File: src/rtl/line_ram_arbiter_pkg.sv
// Shared types and default widths for the scaler line-buffer RAM.
// Grant and command-state enums used by the arbiter and its RR core.
package scaler_ram_pkg;

    localparam int ADDR_W = 8;
    localparam int DATA_W = 30;

    typedef enum logic {
        GNT_WR = 1'b0,
        GNT_RD = 1'b1
    } grant_e;

    typedef enum logic [1:0] {
        IDLE,
        WR_CMD,
        RD_CMD
    } state_e;

endpackage

File: src/rtl/line_ram_arbiter_if.sv
// Requester handshakes plus RAM bus of one line-buffer port.
// The arbiter sits on the slave side; the surroundings drive the master side.
interface line_ram_arbiter_if #(
    parameter int ADDR_WIDTH = 8,
    parameter int DATA_WIDTH = 30
);
    logic                  i_wr_valid;
    logic                  o_wr_ready;
    logic [ADDR_WIDTH-1:0] i_wr_addr;
    logic [DATA_WIDTH-1:0] i_wr_data;
    logic                  i_rd_valid;
    logic                  o_rd_ready;
    logic [ADDR_WIDTH-1:0] i_rd_addr;
    logic                  o_rd_dval;
    logic [DATA_WIDTH-1:0] o_rd_data;
    logic                  o_ram_cs;
    logic                  o_ram_we;
    logic [ADDR_WIDTH-1:0] o_ram_addr;
    logic [DATA_WIDTH-1:0] o_ram_din;
    logic [DATA_WIDTH-1:0] i_ram_dout;

    modport slave (
        input  i_wr_valid, i_wr_addr, i_wr_data,
        input  i_rd_valid, i_rd_addr, i_ram_dout,
        output o_wr_ready, o_rd_ready, o_rd_dval, o_rd_data,
        output o_ram_cs, o_ram_we, o_ram_addr, o_ram_din
    );

    modport master (
        output i_wr_valid, i_wr_addr, i_wr_data,
        output i_rd_valid, i_rd_addr, i_ram_dout,
        input  o_wr_ready, o_rd_ready, o_rd_dval, o_rd_data,
        input  o_ram_cs, o_ram_we, o_ram_addr, o_ram_din
    );
endinterface

File: src/rtl/line_ram_arbiter_rr_arb2.sv
// Two-way round-robin arbiter; req[0]=writer, req[1]=reader.
// last_grant only moves on an accepted grant.
import scaler_ram_pkg::*;

module rr_arb2 (
    input  logic       clk,
    input  logic       i_rst,
    input  logic [1:0] req,
    input  logic       accept,
    output logic [1:0] gnt
);
    grant_e last_q;

    assign gnt[0] = req[0] && (!req[1] || last_q == GNT_RD);
    assign gnt[1] = req[1] && (!req[0] || last_q == GNT_WR);

    always_ff @(posedge clk) begin
        if (i_rst) begin
            last_q <= GNT_RD;
        end else if (accept) begin
            last_q <= gnt[1] ? GNT_RD : GNT_WR;
        end
    end
endmodule

File: src/rtl/line_ram_arbiter.sv
// Shares a single-port line RAM between the pixel writer and tap fetch.
// RAM command, read strobe/data and contention counter are all registered.
import scaler_ram_pkg::*;

module line_ram_arbiter #(
    parameter int ADDR_WIDTH = ADDR_W,
    parameter int DATA_WIDTH = DATA_W,
    parameter int CNT_WIDTH  = 16
) (
    input  logic                 clk,
    input  logic                 i_rst,
    line_ram_arbiter_if.slave    bus,
    output logic [CNT_WIDTH-1:0] o_conflict_cnt
);
    logic [1:0]            gnt;
    logic                  acc_wr;
    logic                  acc_rd;
    state_e                state_q;
    state_e                state_d;
    logic                  cs_q;
    logic                  we_q;
    logic [ADDR_WIDTH-1:0] addr_q;
    logic [DATA_WIDTH-1:0] din_q;
    logic                  dval_q;
    logic [DATA_WIDTH-1:0] rd_data_q;
    logic [CNT_WIDTH-1:0]  cnt_q;

    rr_arb2 u_arb (
        .clk    (clk),
        .i_rst  (i_rst),
        .req    ({bus.i_rd_valid, bus.i_wr_valid}),
        .accept (acc_wr | acc_rd),
        .gnt    (gnt)
    );

    // No handshake may complete while reset is held.
    assign acc_wr = gnt[0] & ~i_rst;
    assign acc_rd = gnt[1] & ~i_rst;

    always_comb begin
        state_d = IDLE;
        if (acc_wr) begin
            state_d = WR_CMD;
        end else if (acc_rd) begin
            state_d = RD_CMD;
        end
    end

    always_ff @(posedge clk) begin
        if (i_rst) begin
            state_q   <= IDLE;
            cs_q      <= 1'b0;
            we_q      <= 1'b0;
            addr_q    <= '0;
            din_q     <= '0;
            dval_q    <= 1'b0;
            rd_data_q <= '0;
            cnt_q     <= '0;
        end else begin
            state_q <= state_d;
            cs_q    <= acc_wr | acc_rd;
            we_q    <= acc_wr;
            if (acc_wr) begin
                addr_q <= bus.i_wr_addr;
                din_q  <= bus.i_wr_data;
            end else if (acc_rd) begin
                addr_q <= bus.i_rd_addr;
            end
            dval_q <= (state_q == RD_CMD);
            if (state_q == RD_CMD) begin
                rd_data_q <= bus.i_ram_dout;
            end
            if (bus.i_wr_valid && bus.i_rd_valid && cnt_q != '1) begin
                cnt_q <= cnt_q + 1'b1;
            end
        end
    end

    assign bus.o_wr_ready = acc_wr;
    assign bus.o_rd_ready = acc_rd;
    assign bus.o_ram_cs   = cs_q;
    assign bus.o_ram_we   = we_q;
    assign bus.o_ram_addr = addr_q;
    assign bus.o_ram_din  = din_q;
    assign bus.o_rd_dval  = dval_q;
    assign bus.o_rd_data  = rd_data_q;
    assign o_conflict_cnt = cnt_q;
endmodule

File: src/flat_wrapper.sv
// flat-port wrapper written by rule: the top's interface ports become plain ports
module line_ram_arbiter_flat 
#(
    parameter int ADDR_WIDTH = ADDR_W,
    parameter int DATA_WIDTH = DATA_W,
    parameter int CNT_WIDTH  = 16
)
  (clk, i_rst, o_conflict_cnt, bus_i_wr_valid, bus_i_wr_addr, bus_i_wr_data, bus_i_rd_valid, bus_i_rd_addr, bus_i_ram_dout, bus_o_wr_ready, bus_o_rd_ready, bus_o_rd_dval, bus_o_rd_data, bus_o_ram_cs, bus_o_ram_we, bus_o_ram_addr, bus_o_ram_din);
  line_ram_arbiter_if #(.ADDR_WIDTH(ADDR_WIDTH), .DATA_WIDTH(DATA_WIDTH)) bus_i ();
  input  logic clk;
  input  logic i_rst;
  output logic [CNT_WIDTH-1:0] o_conflict_cnt;
  input wire logic [$bits(bus_i.i_wr_valid)-1:0] bus_i_wr_valid;
  input wire logic [$bits(bus_i.i_wr_addr)-1:0] bus_i_wr_addr;
  input wire logic [$bits(bus_i.i_wr_data)-1:0] bus_i_wr_data;
  input wire logic [$bits(bus_i.i_rd_valid)-1:0] bus_i_rd_valid;
  input wire logic [$bits(bus_i.i_rd_addr)-1:0] bus_i_rd_addr;
  input wire logic [$bits(bus_i.i_ram_dout)-1:0] bus_i_ram_dout;
  output wire logic [$bits(bus_i.o_wr_ready)-1:0] bus_o_wr_ready;
  output wire logic [$bits(bus_i.o_rd_ready)-1:0] bus_o_rd_ready;
  output wire logic [$bits(bus_i.o_rd_dval)-1:0] bus_o_rd_dval;
  output wire logic [$bits(bus_i.o_rd_data)-1:0] bus_o_rd_data;
  output wire logic [$bits(bus_i.o_ram_cs)-1:0] bus_o_ram_cs;
  output wire logic [$bits(bus_i.o_ram_we)-1:0] bus_o_ram_we;
  output wire logic [$bits(bus_i.o_ram_addr)-1:0] bus_o_ram_addr;
  output wire logic [$bits(bus_i.o_ram_din)-1:0] bus_o_ram_din;
  assign bus_i.i_wr_valid = bus_i_wr_valid;
  assign bus_i.i_wr_addr = bus_i_wr_addr;
  assign bus_i.i_wr_data = bus_i_wr_data;
  assign bus_i.i_rd_valid = bus_i_rd_valid;
  assign bus_i.i_rd_addr = bus_i_rd_addr;
  assign bus_i.i_ram_dout = bus_i_ram_dout;
  assign bus_o_wr_ready = bus_i.o_wr_ready;
  assign bus_o_rd_ready = bus_i.o_rd_ready;
  assign bus_o_rd_dval = bus_i.o_rd_dval;
  assign bus_o_rd_data = bus_i.o_rd_data;
  assign bus_o_ram_cs = bus_i.o_ram_cs;
  assign bus_o_ram_we = bus_i.o_ram_we;
  assign bus_o_ram_addr = bus_i.o_ram_addr;
  assign bus_o_ram_din = bus_i.o_ram_din;
  line_ram_arbiter #(.ADDR_WIDTH(ADDR_WIDTH), .DATA_WIDTH(DATA_WIDTH), .CNT_WIDTH(CNT_WIDTH)) u_core (.clk(clk), .i_rst(i_rst), .bus(bus_i), .o_conflict_cnt(o_conflict_cnt));
endmodule
File: config.mk
export PLATFORM = asap7
export DESIGN_NAME = line_ram_arbiter_flat
export DESIGN_NICKNAME = d
export VERILOG_FILES = /design/src/rtl/line_ram_arbiter_pkg.sv /design/src/rtl/line_ram_arbiter_if.sv /design/src/rtl/line_ram_arbiter_rr_arb2.sv /design/src/rtl/line_ram_arbiter.sv /design/src/flat_wrapper.sv
export SDC_FILE = /design/constraint.sdc
export NUM_CORES = 1
export LEC_CHECK = 0
export BUFFER_PORTS_ARGS = -buffer_cell BUFx2_ASAP7_75t_R
export CORE_MARGIN = 3
export CORE_UTILIZATION = 54
export CORNER = BC
export DETAILED_ROUTE_END_ITERATION = 12
export GPL_ROUTABILITY_DRIVEN = 0
export PLACE_DENSITY = 0.85
export SYNTH_ARGS = -nofsm -noshare
export SYNTH_HDL_FRONTEND = slang
export SYNTH_SLANG_ARGS = --single-unit
File: constraint.sdc
# times in ps, capacitances in fF
create_clock -name clk -period 450 [get_ports clk]
set_input_delay 22.5 -clock clk [delete_from_list [all_inputs] [get_ports clk]]
set_output_delay 22.5 -clock clk [all_outputs]
set_load 0.5 [all_outputs]
==> flow_results.xml, run 1 <==
<?xml version="1.0" encoding="UTF-8"?>
<metrics>
  <group name="outcome">
    <metric name="run_status" unit="">finished, final reports clean</metric>
  </group>
  <group name="critical_path">
    <metric name="crit-reg2reg-launch" unit="">u_core.bus.o_ram_we$_SDFF_PP0_</metric>
    <metric name="setup.worst_path.end_class" unit="">register</metric>
    <metric name="critical_path_type" unit="">register to register</metric>
    <metric name="worstPathArrival" unit="ps">302</metric>
    <metric name="critical_path.max_fanout" unit="">33</metric>
    <metric name="cp-start-kind" unit="">register</metric>
    <metric name="critical-path-top-delay-family" unit="">simple AND/OR/NAND/NOR gates</metric>
    <metric name="worst-path-stages" unit="">2</metric>
    <metric name="critPathMaxStageDelay" unit="ps">106</metric>
    <metric name="setup.worst_path.start" unit="">u_core.bus.o_ram_we$_SDFF_PP0_</metric>
    <metric name="cp_num_buf_inv" unit="">0</metric>
    <metric name="rr_worst_depth" unit="">2</metric>
    <metric name="critPathRequiredTime" unit="ps">489</metric>
    <metric name="crit_path_cell_trace" unit="">NAND2x1 -&gt; OA211x2</metric>
    <metric name="crit_path_max_delay_cell_type" unit="">NAND2x1</metric>
  </group>
  <group name="finish">
    <metric name="fin_util" unit="%">74.4</metric>
    <metric name="flow.area_growth_from_synthesis" unit="%">33.1</metric>
    <metric name="final_layout_size_suffix_gt1_share" unit="%">58.1</metric>
    <metric name="antenna_cells" unit="">0</metric>
    <metric name="fin_cells" unit="">702</metric>
    <metric name="fin_nets" unit="">707</metric>
  </group>
  <group name="synthesis">
    <metric name="syn-num-nets" unit="">505</metric>
    <metric name="synth_area_leaders" unit="">DFFHQNx1, OA211x2, INVx1, AO21x1, OR2x2</metric>
    <metric name="synthArstFlopShare" unit="%">0</metric>
    <metric name="synth-warning-count" unit="">1</metric>
    <metric name="yosys.cell_count.top_type" unit="">INVx1</metric>
    <metric name="synthesis.area_per_instance" unit="um2">0.128</metric>
    <metric name="synth_area_leader_cell" unit="">DFFHQNx1</metric>
    <metric name="synth-main-ff-cell" unit="">DFFHQNx1</metric>
    <metric name="synth.top_cells.by_count" unit="">INVx1, DFFHQNx1, OA211x2, AO21x1, OR2x2</metric>
    <metric name="netlist_area" unit="um2">54.3</metric>
    <metric name="yosysTopAreaCellShare" unit="%">47.8</metric>
    <metric name="synth_seq_cells" unit="">89</metric>
    <metric name="synth.distinct_cells" unit="">26</metric>
    <metric name="yosysSeqAreaShare" unit="%">47.8</metric>
    <metric name="synthesis.instances" unit="">425</metric>
  </group>
  <group name="floorplan">
    <metric name="dieArea" unit="um2">257</metric>
    <metric name="design.core.area" unit="um2">97.1</metric>
    <metric name="die_w" unit="um">16.0</metric>
    <metric name="rows" unit="">36</metric>
    <metric name="num_io_pins" unit="">169</metric>
    <metric name="die_h" unit="um">16.0</metric>
    <metric name="initial_core_util" unit="%">55.9</metric>
  </group>
  <group name="timing">
    <metric name="finalHoldViolCount" unit="">0</metric>
    <metric name="clock_skew" unit="ps">4.28</metric>
    <metric name="fmax" unit="MHz">3800</metric>
    <metric name="period_needed" unit="ps">263</metric>
    <metric name="timing.final.max_slew_violations" unit="">0</metric>
    <metric name="fin_crit_sh" unit="%">58.5</metric>
    <metric name="setup-violations-final" unit="">0</metric>
    <metric name="timing.slew.headroom" unit="%">42.5</metric>
    <metric name="setup_ws" unit="ps">187</metric>
    <metric name="timing_worst_slew_pin_value" unit="ps">184</metric>
    <metric name="setup_tns" unit="ps">0</metric>
    <metric name="rsz0062_at_grt" unit="">false</metric>
  </group>
  <group name="global_routing">
    <metric name="globalRoutem4Util" unit="%">5.75</metric>
    <metric name="groute.layer.m3.usage" unit="%">12.3</metric>
    <metric name="grt_busiest_layer" unit="">M2</metric>
    <metric name="gr-usage-m2" unit="%">13.1</metric>
    <metric name="grt_max_degree" unit="">89</metric>
    <metric name="globalRouteOverflowTotal" unit="">0</metric>
    <metric name="grt_pass1_wl" unit="mm">2.37</metric>
    <metric name="overall_track_demand_over_capacity_in_global_routing" unit="%">7.27</metric>
    <metric name="via_count_of_the_first_global_routing_pass" unit="">4290</metric>
  </group>
  <group name="placed_design">
    <metric name="detailedPlacementHpwl" unit="mm">1.21</metric>
    <metric name="count_of_input_and_output_buffers" unit="">168</metric>
    <metric name="post-place-cells" unit="">639</metric>
    <metric name="placement.setup.worst_slack" unit="ps">191</metric>
  </group>
  <group name="clock_network">
    <metric name="clock_transition_at_path_regs" unit="ps">31</metric>
    <metric name="cts_num_sinks" unit="">89</metric>
    <metric name="ctsRootBufferMaster" unit="">BUFx2</metric>
    <metric name="cts_inserted_buffers" unit="">9</metric>
    <metric name="clock_tree.htree_level_count" unit="">3</metric>
    <metric name="post-cts-setup-buffer-count" unit="">0</metric>
    <metric name="cts_repair_resizes" unit="">0</metric>
    <metric name="cts_tree" unit="">done</metric>
    <metric name="clock_path_buffers" unit="">2</metric>
    <metric name="cts_hold_buf" unit="">46</metric>
    <metric name="clkLatencyLatePin" unit="ps">49</metric>
  </group>
  <group name="hold_path">
    <metric name="hold_depth" unit="">3</metric>
    <metric name="hold_class" unit="">primary input to register</metric>
    <metric name="holdCritStartpoint" unit="">bus_i_ram_dout[7]</metric>
  </group>
  <group name="power_and_ir_drop">
    <metric name="design_power_total" unit="uW">639</metric>
    <metric name="static-leakage-power" unit="uW">0.0454</metric>
    <metric name="peakVddDrop" unit="mV">3.31</metric>
    <metric name="power-per-cell-area" unit="mW/mm2">8830</metric>
  </group>
  <group name="route">
    <metric name="detailedRoute.firstPassIterationCount" unit="">4</metric>
    <metric name="detailroute.via_count" unit="">4526</metric>
    <metric name="detailedRoute.firstIterationViolations" unit="">176</metric>
    <metric name="viasPerCell" unit="">6.45</metric>
    <metric name="remaining_drc_errors" unit="">0</metric>
    <metric name="drt-wirelength-per-cell" unit="um">2.29</metric>
    <metric name="antenna_left" unit="">0</metric>
    <metric name="wl" unit="mm">1.61</metric>
  </group>
  <group name="job">
    <metric name="timing.max_cap.violations" unit="">0</metric>
  </group>
</metrics>
-- power breakdown --
| part | internal (uW) | total, uW | switching, uW |
|---|---|---|---|
| Sequential | 318 | 326 | 8.77 |
| Clock | 97.0 | 196 | 98.8 |
| Combinational | 70.9 | 116 | 45.4 |
-- state kept, by name (all words and copies together) (netlist names) --
| signal | count |
|---|---|
| u_core.bus.o_ram_din | 30 |
| u_core.bus.o_rd_data | 30 |
| u_core.o_conflict_cnt | 16 |
| u_core.bus.o_ram_addr | 8 |
| u_core.bus.o_ram_cs | 1 |
| u_core.bus.o_ram_we | 1 |
| u_core.bus.o_rd_dval | 1 |
| u_core.state_q | 1 |
| u_core.u_arb.last_q | 1 |
-- path summary, 6_finish.rpt --
kind / endpoint / slack (ps)
worst max-delay path: u_core.bus.o_rd_data[26]$_SDFFE_PP0P_ / 187
worst min-delay path: u_core.bus.o_rd_data[7]$_SDFFE_PP0P_ / 3
worst max register to register: u_core.bus.o_rd_data[26]$_SDFFE_PP0P_ / 187
worst min register to register: u_core.o_conflict_cnt[15]$_SDFFE_PP0P_ / 40
-- logic make-up (layout without fill, tap and decap cells) --
logic type | after synthesis | after routing | share of synthesized area, %
DFF | 89 | 89 | 47.8
AOI/OAI and AO/OA | 117 | 117 | 23.4
xor gates and xnor gates | 6 | 6 | 1.77
and+or+nand+nor | 92 | 92 | 15.7
buffers and inverters | 121 | 326 | 11.3
-- routing by layer --
metal	wire length [um]	share of wire, %	vias to the layer above
M4	271	17	115
M5	175	11	0
M3	658	41	334
M2	502	31	2281
M6	0	0	0
M7	0	0	-
M1	-	-	1796
-- final cells by class --
cell class | count | area, um2
Fill cell | 491 | 24.8
Timing Repair Buffer | 219 | 16.2
Tap cell | 72 | 2.10
Multi-Input combinational cell | 215 | 22.2
Clock buffer | 14 | 1.79
Inverter | 93 | 4.07
Sequential cell | 89 | 26.0
-- tightest hold or removal path, stage by stage --
cell     delay [ps]
BUFx2            11
BUFx2            12
OA211x2          21
-- cells in the final DEF (no fill, tap or decap), types with 2 or more instances in the layout --
master / n
OR3x2: 3
AND2x2: 14
NAND2x1: 5
BUFx12: 2
BUFx2: 226
OA211x2: 69
OR4x2: 2
INVx1: 93
OA21x2: 4
BUFx4f: 2
OR3x1: 5
AO221x1: 3
OR5x1: 3
AND3x1: 7
OR4x1: 6
OR2x2: 33
AOI21x1: 2
AO21x1: 33
DFFHQNx1: 89
OAI21x1: 5
NOR2x1: 10
XNOR2x2: 6
-- metrics by stage --
step / hold WS (ps) / area (um2)
floorplan: 17.2 / 54.3
global placement: 34.3 / 66.7
detailed placement: 35.0 / 66.9
CTS: 1.31 / 72.1
global route: 0.132 / 72.3
finish: 3.45 / 72.3
No activity file was read; power rests on OpenSTA's default activity.
==> run 2: changes to the inputs <==
- ABC_AREA: unset -> 1
- CORE_UTILIZATION: 54 -> 50
- PLACE_DENSITY: 0.85 -> 0.79
- clock period: 450 -> 266 ps (I/O delays scaled with it)
==> flow_results.xml, run 2 <==
<?xml version="1.0" encoding="UTF-8"?>
<metrics>
  <group name="outcome">
    <metric name="run_status" unit="">finished, final reports clean</metric>
  </group>
  <group name="clock_network">
    <metric name="clkLatencyLatePin" unit="ps">49</metric>
    <metric name="clock_transition_at_path_regs" unit="ps">35</metric>
    <metric name="clock_path_buffers" unit="">2</metric>
    <metric name="cts_tree" unit="">done</metric>
    <metric name="clock_tree.htree_level_count" unit="">3</metric>
    <metric name="cts_inserted_buffers" unit="">9</metric>
    <metric name="ctsRootBufferMaster" unit="">BUFx2</metric>
    <metric name="cts_num_sinks" unit="">89</metric>
  </group>
  <group name="critical_path">
    <metric name="worstPathArrival" unit="ps">233</metric>
    <metric name="reg2reg_slack" unit="ps">49</metric>
    <metric name="cp-start-kind" unit="">register</metric>
    <metric name="setup.worst_path.end_class" unit="">output pin</metric>
    <metric name="rr_worst_depth" unit="">6</metric>
    <metric name="critical_path.max_fanout" unit="">38</metric>
    <metric name="critical_path_type" unit="">register to output pin</metric>
    <metric name="critPathRequiredTime" unit="ps">253</metric>
  </group>
  <group name="job">
    <metric name="timing.max_cap.violations" unit="">0</metric>
  </group>
  <group name="hold_path">
    <metric name="hold_class" unit="">primary input to register</metric>
    <metric name="hold_depth" unit="">4</metric>
  </group>
  <group name="route">
    <metric name="drt-wirelength-per-cell" unit="um">2.22</metric>
    <metric name="detailroute.via_count" unit="">5339</metric>
    <metric name="antenna_left" unit="">0</metric>
    <metric name="remaining_drc_errors" unit="">0</metric>
    <metric name="detailedRoute.firstPassIterationCount" unit="">4</metric>
    <metric name="detailedRoute.firstIterationViolations" unit="">102</metric>
    <metric name="viasPerCell" unit="">6.07</metric>
    <metric name="wl" unit="mm">1.95</metric>
  </group>
  <group name="timing">
    <metric name="clock_skew" unit="ps">4.69</metric>
    <metric name="timing.slew.headroom" unit="%">60.6</metric>
    <metric name="timing.final.max_slew_violations" unit="">0</metric>
    <metric name="timing_worst_slew_pin_value" unit="ps">126</metric>
    <metric name="fin_crit_sh" unit="%">92.5</metric>
    <metric name="setup_tns" unit="ps">0</metric>
    <metric name="fmax" unit="MHz">4070</metric>
    <metric name="setup-violations-final" unit="">0</metric>
    <metric name="rsz0062_at_grt" unit="">false</metric>
    <metric name="finalHoldViolCount" unit="">0</metric>
    <metric name="period_needed" unit="ps">246</metric>
  </group>
  <group name="finish">
    <metric name="most_common_cell_after_layout_fill_and_taps_aside" unit="">BUFx2</metric>
    <metric name="final_cell_mix" unit="">BUFx2, INVx1, DFFHQNx1, NAND2x1, NOR2x1</metric>
    <metric name="layout.filler_cells" unit="">470</metric>
    <metric name="fin_nets" unit="">879</metric>
    <metric name="final_layout_size_suffix_gt1_share" unit="%">54.0</metric>
    <metric name="postLayoutCellArea" unit="um2">85.8</metric>
    <metric name="area.sequential" unit="um2">26.0</metric>
    <metric name="multi_input_area" unit="um2">24.4</metric>
    <metric name="antenna_cells" unit="">0</metric>
    <metric name="fin_util" unit="%">79.0</metric>
    <metric name="fin_cells" unit="">879</metric>
    <metric name="flow.area_growth_from_synthesis" unit="%">51.7</metric>
  </group>
  <group name="floorplan">
    <metric name="die_w" unit="um">16.6</metric>
    <metric name="rows" unit="">38</metric>
    <metric name="design.core.area" unit="um2">109</metric>
    <metric name="num_io_pins" unit="">169</metric>
    <metric name="initial_core_util" unit="%">52.1</metric>
    <metric name="die_h" unit="um">16.6</metric>
    <metric name="dieArea" unit="um2">277</metric>
  </group>
  <group name="power_and_ir_drop">
    <metric name="sw_frac_of_total" unit="%">27.8</metric>
    <metric name="pwr-share-clk" unit="%">27.5</metric>
    <metric name="power-per-cell-area" unit="mW/mm2">12500</metric>
    <metric name="peakVddDrop" unit="mV">7.27</metric>
    <metric name="pwr-share-comb" unit="%">21.3</metric>
    <metric name="design_power_total" unit="uW">1070</metric>
    <metric name="static-leakage-power" unit="uW">0.0495</metric>
    <metric name="pwr-share-seq" unit="%">51.2</metric>
    <metric name="internal-power" unit="uW">775</metric>
    <metric name="psw" unit="uW">298</metric>
  </group>
  <group name="global_routing">
    <metric name="globalRouteOverflowTotal" unit="">0</metric>
    <metric name="grt_max_degree" unit="">44</metric>
    <metric name="overall_track_demand_over_capacity_in_global_routing" unit="%">7.67</metric>
    <metric name="via_count_of_the_first_global_routing_pass" unit="">4956</metric>
    <metric name="grt_pass1_wl" unit="mm">2.67</metric>
  </group>
  <group name="synthesis">
    <metric name="synthesis.instances" unit="">441</metric>
    <metric name="yosysTopAreaCellShare" unit="%">45.9</metric>
    <metric name="synth.top_cells.by_count" unit="">INVx1, DFFHQNx1, NAND2x1, NOR2x1, AO22x1</metric>
    <metric name="yosysSeqAreaShare" unit="%">45.9</metric>
    <metric name="yosys.cell_count.top_type" unit="">INVx1</metric>
    <metric name="syn-num-nets" unit="">521</metric>
    <metric name="synth-warning-count" unit="">1</metric>
    <metric name="synthesis.area_per_instance" unit="um2">0.128</metric>
    <metric name="netlist_area" unit="um2">56.6</metric>
    <metric name="synthArstFlopShare" unit="%">0</metric>
    <metric name="synth_area_leader_cell" unit="">DFFHQNx1</metric>
    <metric name="synth_seq_cells" unit="">89</metric>
    <metric name="synth_area_leaders" unit="">DFFHQNx1, NAND2x1, INVx1, AO22x1, OA211x2</metric>
    <metric name="synth.distinct_cells" unit="">25</metric>
    <metric name="synth-main-ff-cell" unit="">DFFHQNx1</metric>
  </group>
  <group name="placed_design">
    <metric name="place_area" unit="um2">69.6</metric>
    <metric name="detailedPlacementHpwl" unit="mm">1.25</metric>
    <metric name="count_of_input_and_output_buffers" unit="">168</metric>
    <metric name="post-place-cells" unit="">666</metric>
  </group>
</metrics>
-- run 2: changes by cell type in the layout (fill, tap and decap cells not counted), sizes merged, moves of 25 or more --
| cell | before | now |
|---|---|---|
| BUF | 233 | 378 |
| OR2 | 33 | 3 |
| AO22 | 1 | 31 |
| NAND2 | 6 | 68 |
| OA211 | 69 | 30 |
| NOR2 | 10 | 35 |
| AO21 | 33 | 4 |
-- run 2: repair_timing --
action,in CTS,in global routing
endpoints found under the setup margin,0,1
resized for setup,0,1
hold endpoints to repair,78,37
hold buffers,137,61
setup buffers,0,0
-- run 2: critical path: stages, from the launching register on --
cell and delay, ps:
DFFHQNx1 44, INVx1 15, OA21x2 24, NAND2x2 26
INVx3 39, BUFx2 26
-- run 2: cell type report --
type                            instances  share of cell area (%)
Clock buffer                           10                    1.27
Clock inverter                          5                   0.748
Inverter                              100                    5.34
Multi-Input combinational cell        231                    28.4
Sequential cell                        89                    30.2
Tap cell                               76                    2.58
Timing Repair Buffer                  368                    31.4
-- run 2: layer usage --
layer / track usage, % / routed length, um
M7: 0 / 0
M6: 0 / 0
M5: 6.10 / 222
M4: 4.66 / 261
M3: 14.2 / 898
M2: 13.1 / 568
-- run 2: stage by stage --
step	hold WS [ps]	setup slack, ps
finish	4.76	20.0
global route	0.175	11.3
CTS	-20.3	16.3
detailed placement	26.6	56.6
global placement	26.5	62.0
floorplan	9.43	79.9
-- run 2: worst paths after layout --
kind,endpoint,startpoint
hold / removal,u_core.bus.o_rd_data[20]$_SDFFE_PP0P_,bus_i_ram_dout[20]
setup / recovery,bus_o_wr_ready,u_core.u_arb.last_q$_SDFFE_PP1P_
setup reg to reg,u_core.o_conflict_cnt[14]$_SDFFE_PP0P_,u_core.o_conflict_cnt[0]$_SDFFE_PP0P_
hold reg to reg,u_core.o_conflict_cnt[11]$_SDFFE_PP0P_,u_core.o_conflict_cnt[11]$_SDFFE_PP0P_
-- run 2: kinds of logic (layout without fill, tap and decap cells) --
group | after synthesis | after routing | share of synthesized area [%]
buffers and inverters | 121 | 483 | 11.0
flip-flops | 89 | 89 | 45.9
AND/OR/NAND/NOR | 116 | 116 | 18.5
XOR/XNOR | 4 | 4 | 1.13
AO/OA/AOI/OAI | 111 | 111 | 23.5
-- run 2: power groups by stage --
stage | combinational, uW | clock [uW] | sequential [uW]
4_1_cts | 202 | 296 | 549
3_3_place_gp | 152 | 0 | 568
5_1_grt | 239 | 311 | 552
3_5_place_dp | 154 | 0 | 568
2_1_floorplan | 90.2 | 0 | 567
6_report | 228 | 295 | 550
==> run 3: changes to the inputs <==
- CORE_UTILIZATION: 50 -> 54
- PLACE_DENSITY: 0.79 -> 0.84
- RECOVER_POWER: unset -> 50
- clock period: 266 -> 290 ps (I/O delays scaled with it)
==> flow_results.xml, run 3 (synthesized netlist as in run 2, its figures left out) <==
<?xml version="1.0" encoding="UTF-8"?>
<metrics>
  <group name="outcome">
    <metric name="run_status" unit="">finished, final reports clean</metric>
  </group>
  <group name="power_and_ir_drop">
    <metric name="sw_frac_of_total" unit="%">27.4</metric>
    <metric name="pwr-share-comb" unit="%">20.1</metric>
    <metric name="static-leakage-power" unit="uW">0.0493</metric>
    <metric name="pwr-share-seq" unit="%">49.2</metric>
    <metric name="psw" unit="uW">281</metric>
    <metric name="peakVddDrop" unit="mV">4.78</metric>
    <metric name="internal-power" unit="uW">745</metric>
    <metric name="power-per-cell-area" unit="mW/mm2">12100</metric>
    <metric name="pwr-share-clk" unit="%">30.7</metric>
  </group>
  <group name="route">
    <metric name="detailedRoute.firstIterationViolations" unit="">123</metric>
    <metric name="drt-wirelength-per-cell" unit="um">2.36</metric>
    <metric name="m4_wirelength" unit="um">273</metric>
    <metric name="m3RoutedLength" unit="um">967</metric>
    <metric name="remaining_drc_errors" unit="">0</metric>
    <metric name="wl_m2" unit="um">599</metric>
    <metric name="antenna_left" unit="">0</metric>
    <metric name="detailedRoute.firstPassIterationCount" unit="">4</metric>
    <metric name="wl" unit="mm">2.05</metric>
    <metric name="viasPerCell" unit="">6.30</metric>
    <metric name="detailroute.via_count" unit="">5452</metric>
  </group>
  <group name="placed_design">
    <metric name="placement.setup.worst_slack" unit="ps">56.3</metric>
    <metric name="detailedPlacementHpwl" unit="mm">1.28</metric>
    <metric name="count_of_input_and_output_buffers" unit="">168</metric>
    <metric name="post-place-cells" unit="">664</metric>
  </group>
  <group name="timing">
    <metric name="setup_ws" unit="ps">33.7</metric>
    <metric name="setup-violations-final" unit="">0</metric>
    <metric name="clock_skew" unit="ps">5.02</metric>
    <metric name="rsz0062_at_grt" unit="">false</metric>
    <metric name="timing.final.max_slew_violations" unit="">0</metric>
    <metric name="fin_crit_sh" unit="%">88.4</metric>
    <metric name="setup_tns" unit="ps">0</metric>
    <metric name="period_needed" unit="ps">256</metric>
    <metric name="timing.slew.headroom" unit="%">60.6</metric>
    <metric name="holdWs" unit="ps">2.00</metric>
    <metric name="timing_worst_slew_pin_value" unit="ps">126</metric>
    <metric name="fmax" unit="MHz">3900</metric>
    <metric name="finalHoldViolCount" unit="">0</metric>
  </group>
  <group name="clock_network">
    <metric name="clock_transition_at_path_regs" unit="ps">36</metric>
    <metric name="clkLatencyLatePin" unit="ps">51</metric>
    <metric name="cts_tree" unit="">done</metric>
    <metric name="clock_tree.htree_level_count" unit="">3</metric>
    <metric name="cts_num_sinks" unit="">89</metric>
    <metric name="cts_repair_resizes" unit="">0</metric>
    <metric name="clock_path_buffers" unit="">2</metric>
    <metric name="ctsRootBufferMaster" unit="">BUFx2</metric>
    <metric name="cts_inserted_buffers" unit="">9</metric>
  </group>
  <group name="floorplan">
    <metric name="dieArea" unit="um2">264</metric>
    <metric name="die_w" unit="um">16.2</metric>
    <metric name="rows" unit="">37</metric>
    <metric name="design.core.area" unit="um2">102</metric>
    <metric name="initial_core_util" unit="%">55.5</metric>
    <metric name="die_h" unit="um">16.2</metric>
    <metric name="num_io_pins" unit="">169</metric>
  </group>
  <group name="critical_path">
    <metric name="worstPathArrival" unit="ps">242</metric>
    <metric name="critical_path.max_fanout" unit="">38</metric>
    <metric name="critical_path_type" unit="">register to output pin</metric>
    <metric name="setup.worst_path.end_class" unit="">output pin</metric>
    <metric name="reg2reg_slack" unit="ps">61</metric>
    <metric name="cp-start-kind" unit="">register</metric>
    <metric name="critPathRequiredTime" unit="ps">276</metric>
  </group>
  <group name="finish">
    <metric name="most_common_cell_after_layout_fill_and_taps_aside" unit="">BUFx2</metric>
    <metric name="final_layout_size_suffix_gt1_share" unit="%">53.4</metric>
    <metric name="fin_util" unit="%">83.3</metric>
    <metric name="flow.area_growth_from_synthesis" unit="%">50.2</metric>
    <metric name="fin_cells" unit="">866</metric>
    <metric name="antenna_cells" unit="">0</metric>
    <metric name="fin_nets" unit="">867</metric>
    <metric name="final_cell_mix" unit="">BUFx2, INVx1, DFFHQNx1, NAND2x1, NOR2x1</metric>
  </group>
  <group name="global_routing">
    <metric name="overall_track_demand_over_capacity_in_global_routing" unit="%">8.57</metric>
    <metric name="grt_pass1_wl" unit="mm">2.82</metric>
    <metric name="grt_max_degree" unit="">44</metric>
    <metric name="globalRouteOverflowTotal" unit="">0</metric>
    <metric name="via_count_of_the_first_global_routing_pass" unit="">5146</metric>
  </group>
  <group name="job">
    <metric name="timing.max_cap.violations" unit="">0</metric>
  </group>
  <group name="hold_path">
    <metric name="hold_class" unit="">primary input to register</metric>
  </group>
</metrics>
run 3: cell types whose count changed in the layout (fill, tap and decap cells not counted), sizes merged:
| cell | change |
|---|---|
| BUF | -9 |
| CKINVDC | -1 |
| INV | -1 |
run 3: worst paths after layout:
| kind | start | endpoint | cells after the start |
|---|---|---|---|
| setup / recovery | u_core.u_arb.last_q$_SDFFE_PP1P_ | bus_o_wr_ready | 5 |
| hold / removal | bus_i_rd_addr[0] | u_core.bus.o_ram_addr[0]$_SDFFE_PP0P_ | 5 |
| setup reg to reg | u_core.o_conflict_cnt[0]$_SDFFE_PP0P_ | u_core.o_conflict_cnt[13]$_SDFFE_PP0P_ | 6 |
| hold reg to reg | u_core.o_conflict_cnt[11]$_SDFFE_PP0P_ | u_core.o_conflict_cnt[11]$_SDFFE_PP0P_ | 1 |
run 3: power by group through the flow:
stage | clock, uW | sequential, uW | combinational (uW)
3_5_place_dp | 0 | 521 | 141
2_1_floorplan | 0 | 520 | 82.8
5_1_grt | 326 | 507 | 215
4_1_cts | 310 | 504 | 185
3_3_place_gp | 0 | 521 | 139
6_report | 315 | 505 | 206
run 3: timing repair:
action	CTS	global route
hold endpoints to repair	77	34
setup buffers	0	0
hold buffers	137	49
run 3: layer usage:
layer | vias up | global-route usage (%)
M3 | 434 | 17.1
M1 | 2077 | -
M7 | - | 0
M6 | 0 | 0
M4 | 138 | 5.28
M5 | 2 | 5.42
M2 | 2801 | 14.3
run 3: critical path, cell delays in order, from the launching register on:
cell and delay [ps]:
DFFHQNx1 44, INVx1 15, OA21x2 25, NAND2x2 26
INVx2 49, BUFx2 29
run 3: stage by stage:
| stage | cell area [um2] | total power [uW] |
|---|---|---|
| CTS | 81.4 | 998 |
| finish | 84.9 | 1030 |
| floorplan | 56.6 | 603 |
| global placement | 69.5 | 660 |
| detailed placement | 69.5 | 662 |
| global route | 84.9 | 1050 |
run 3: area by class of cell:
cell class	instances	area, um2
timing repair buffer	356	26.0
sequential	89	26.0
multi-input combinational	231	24.4
fill	394	17.0
inverter	100	4.56
tap	74	2.16
clock buffer	13	1.56
clock inverter	3	0.321
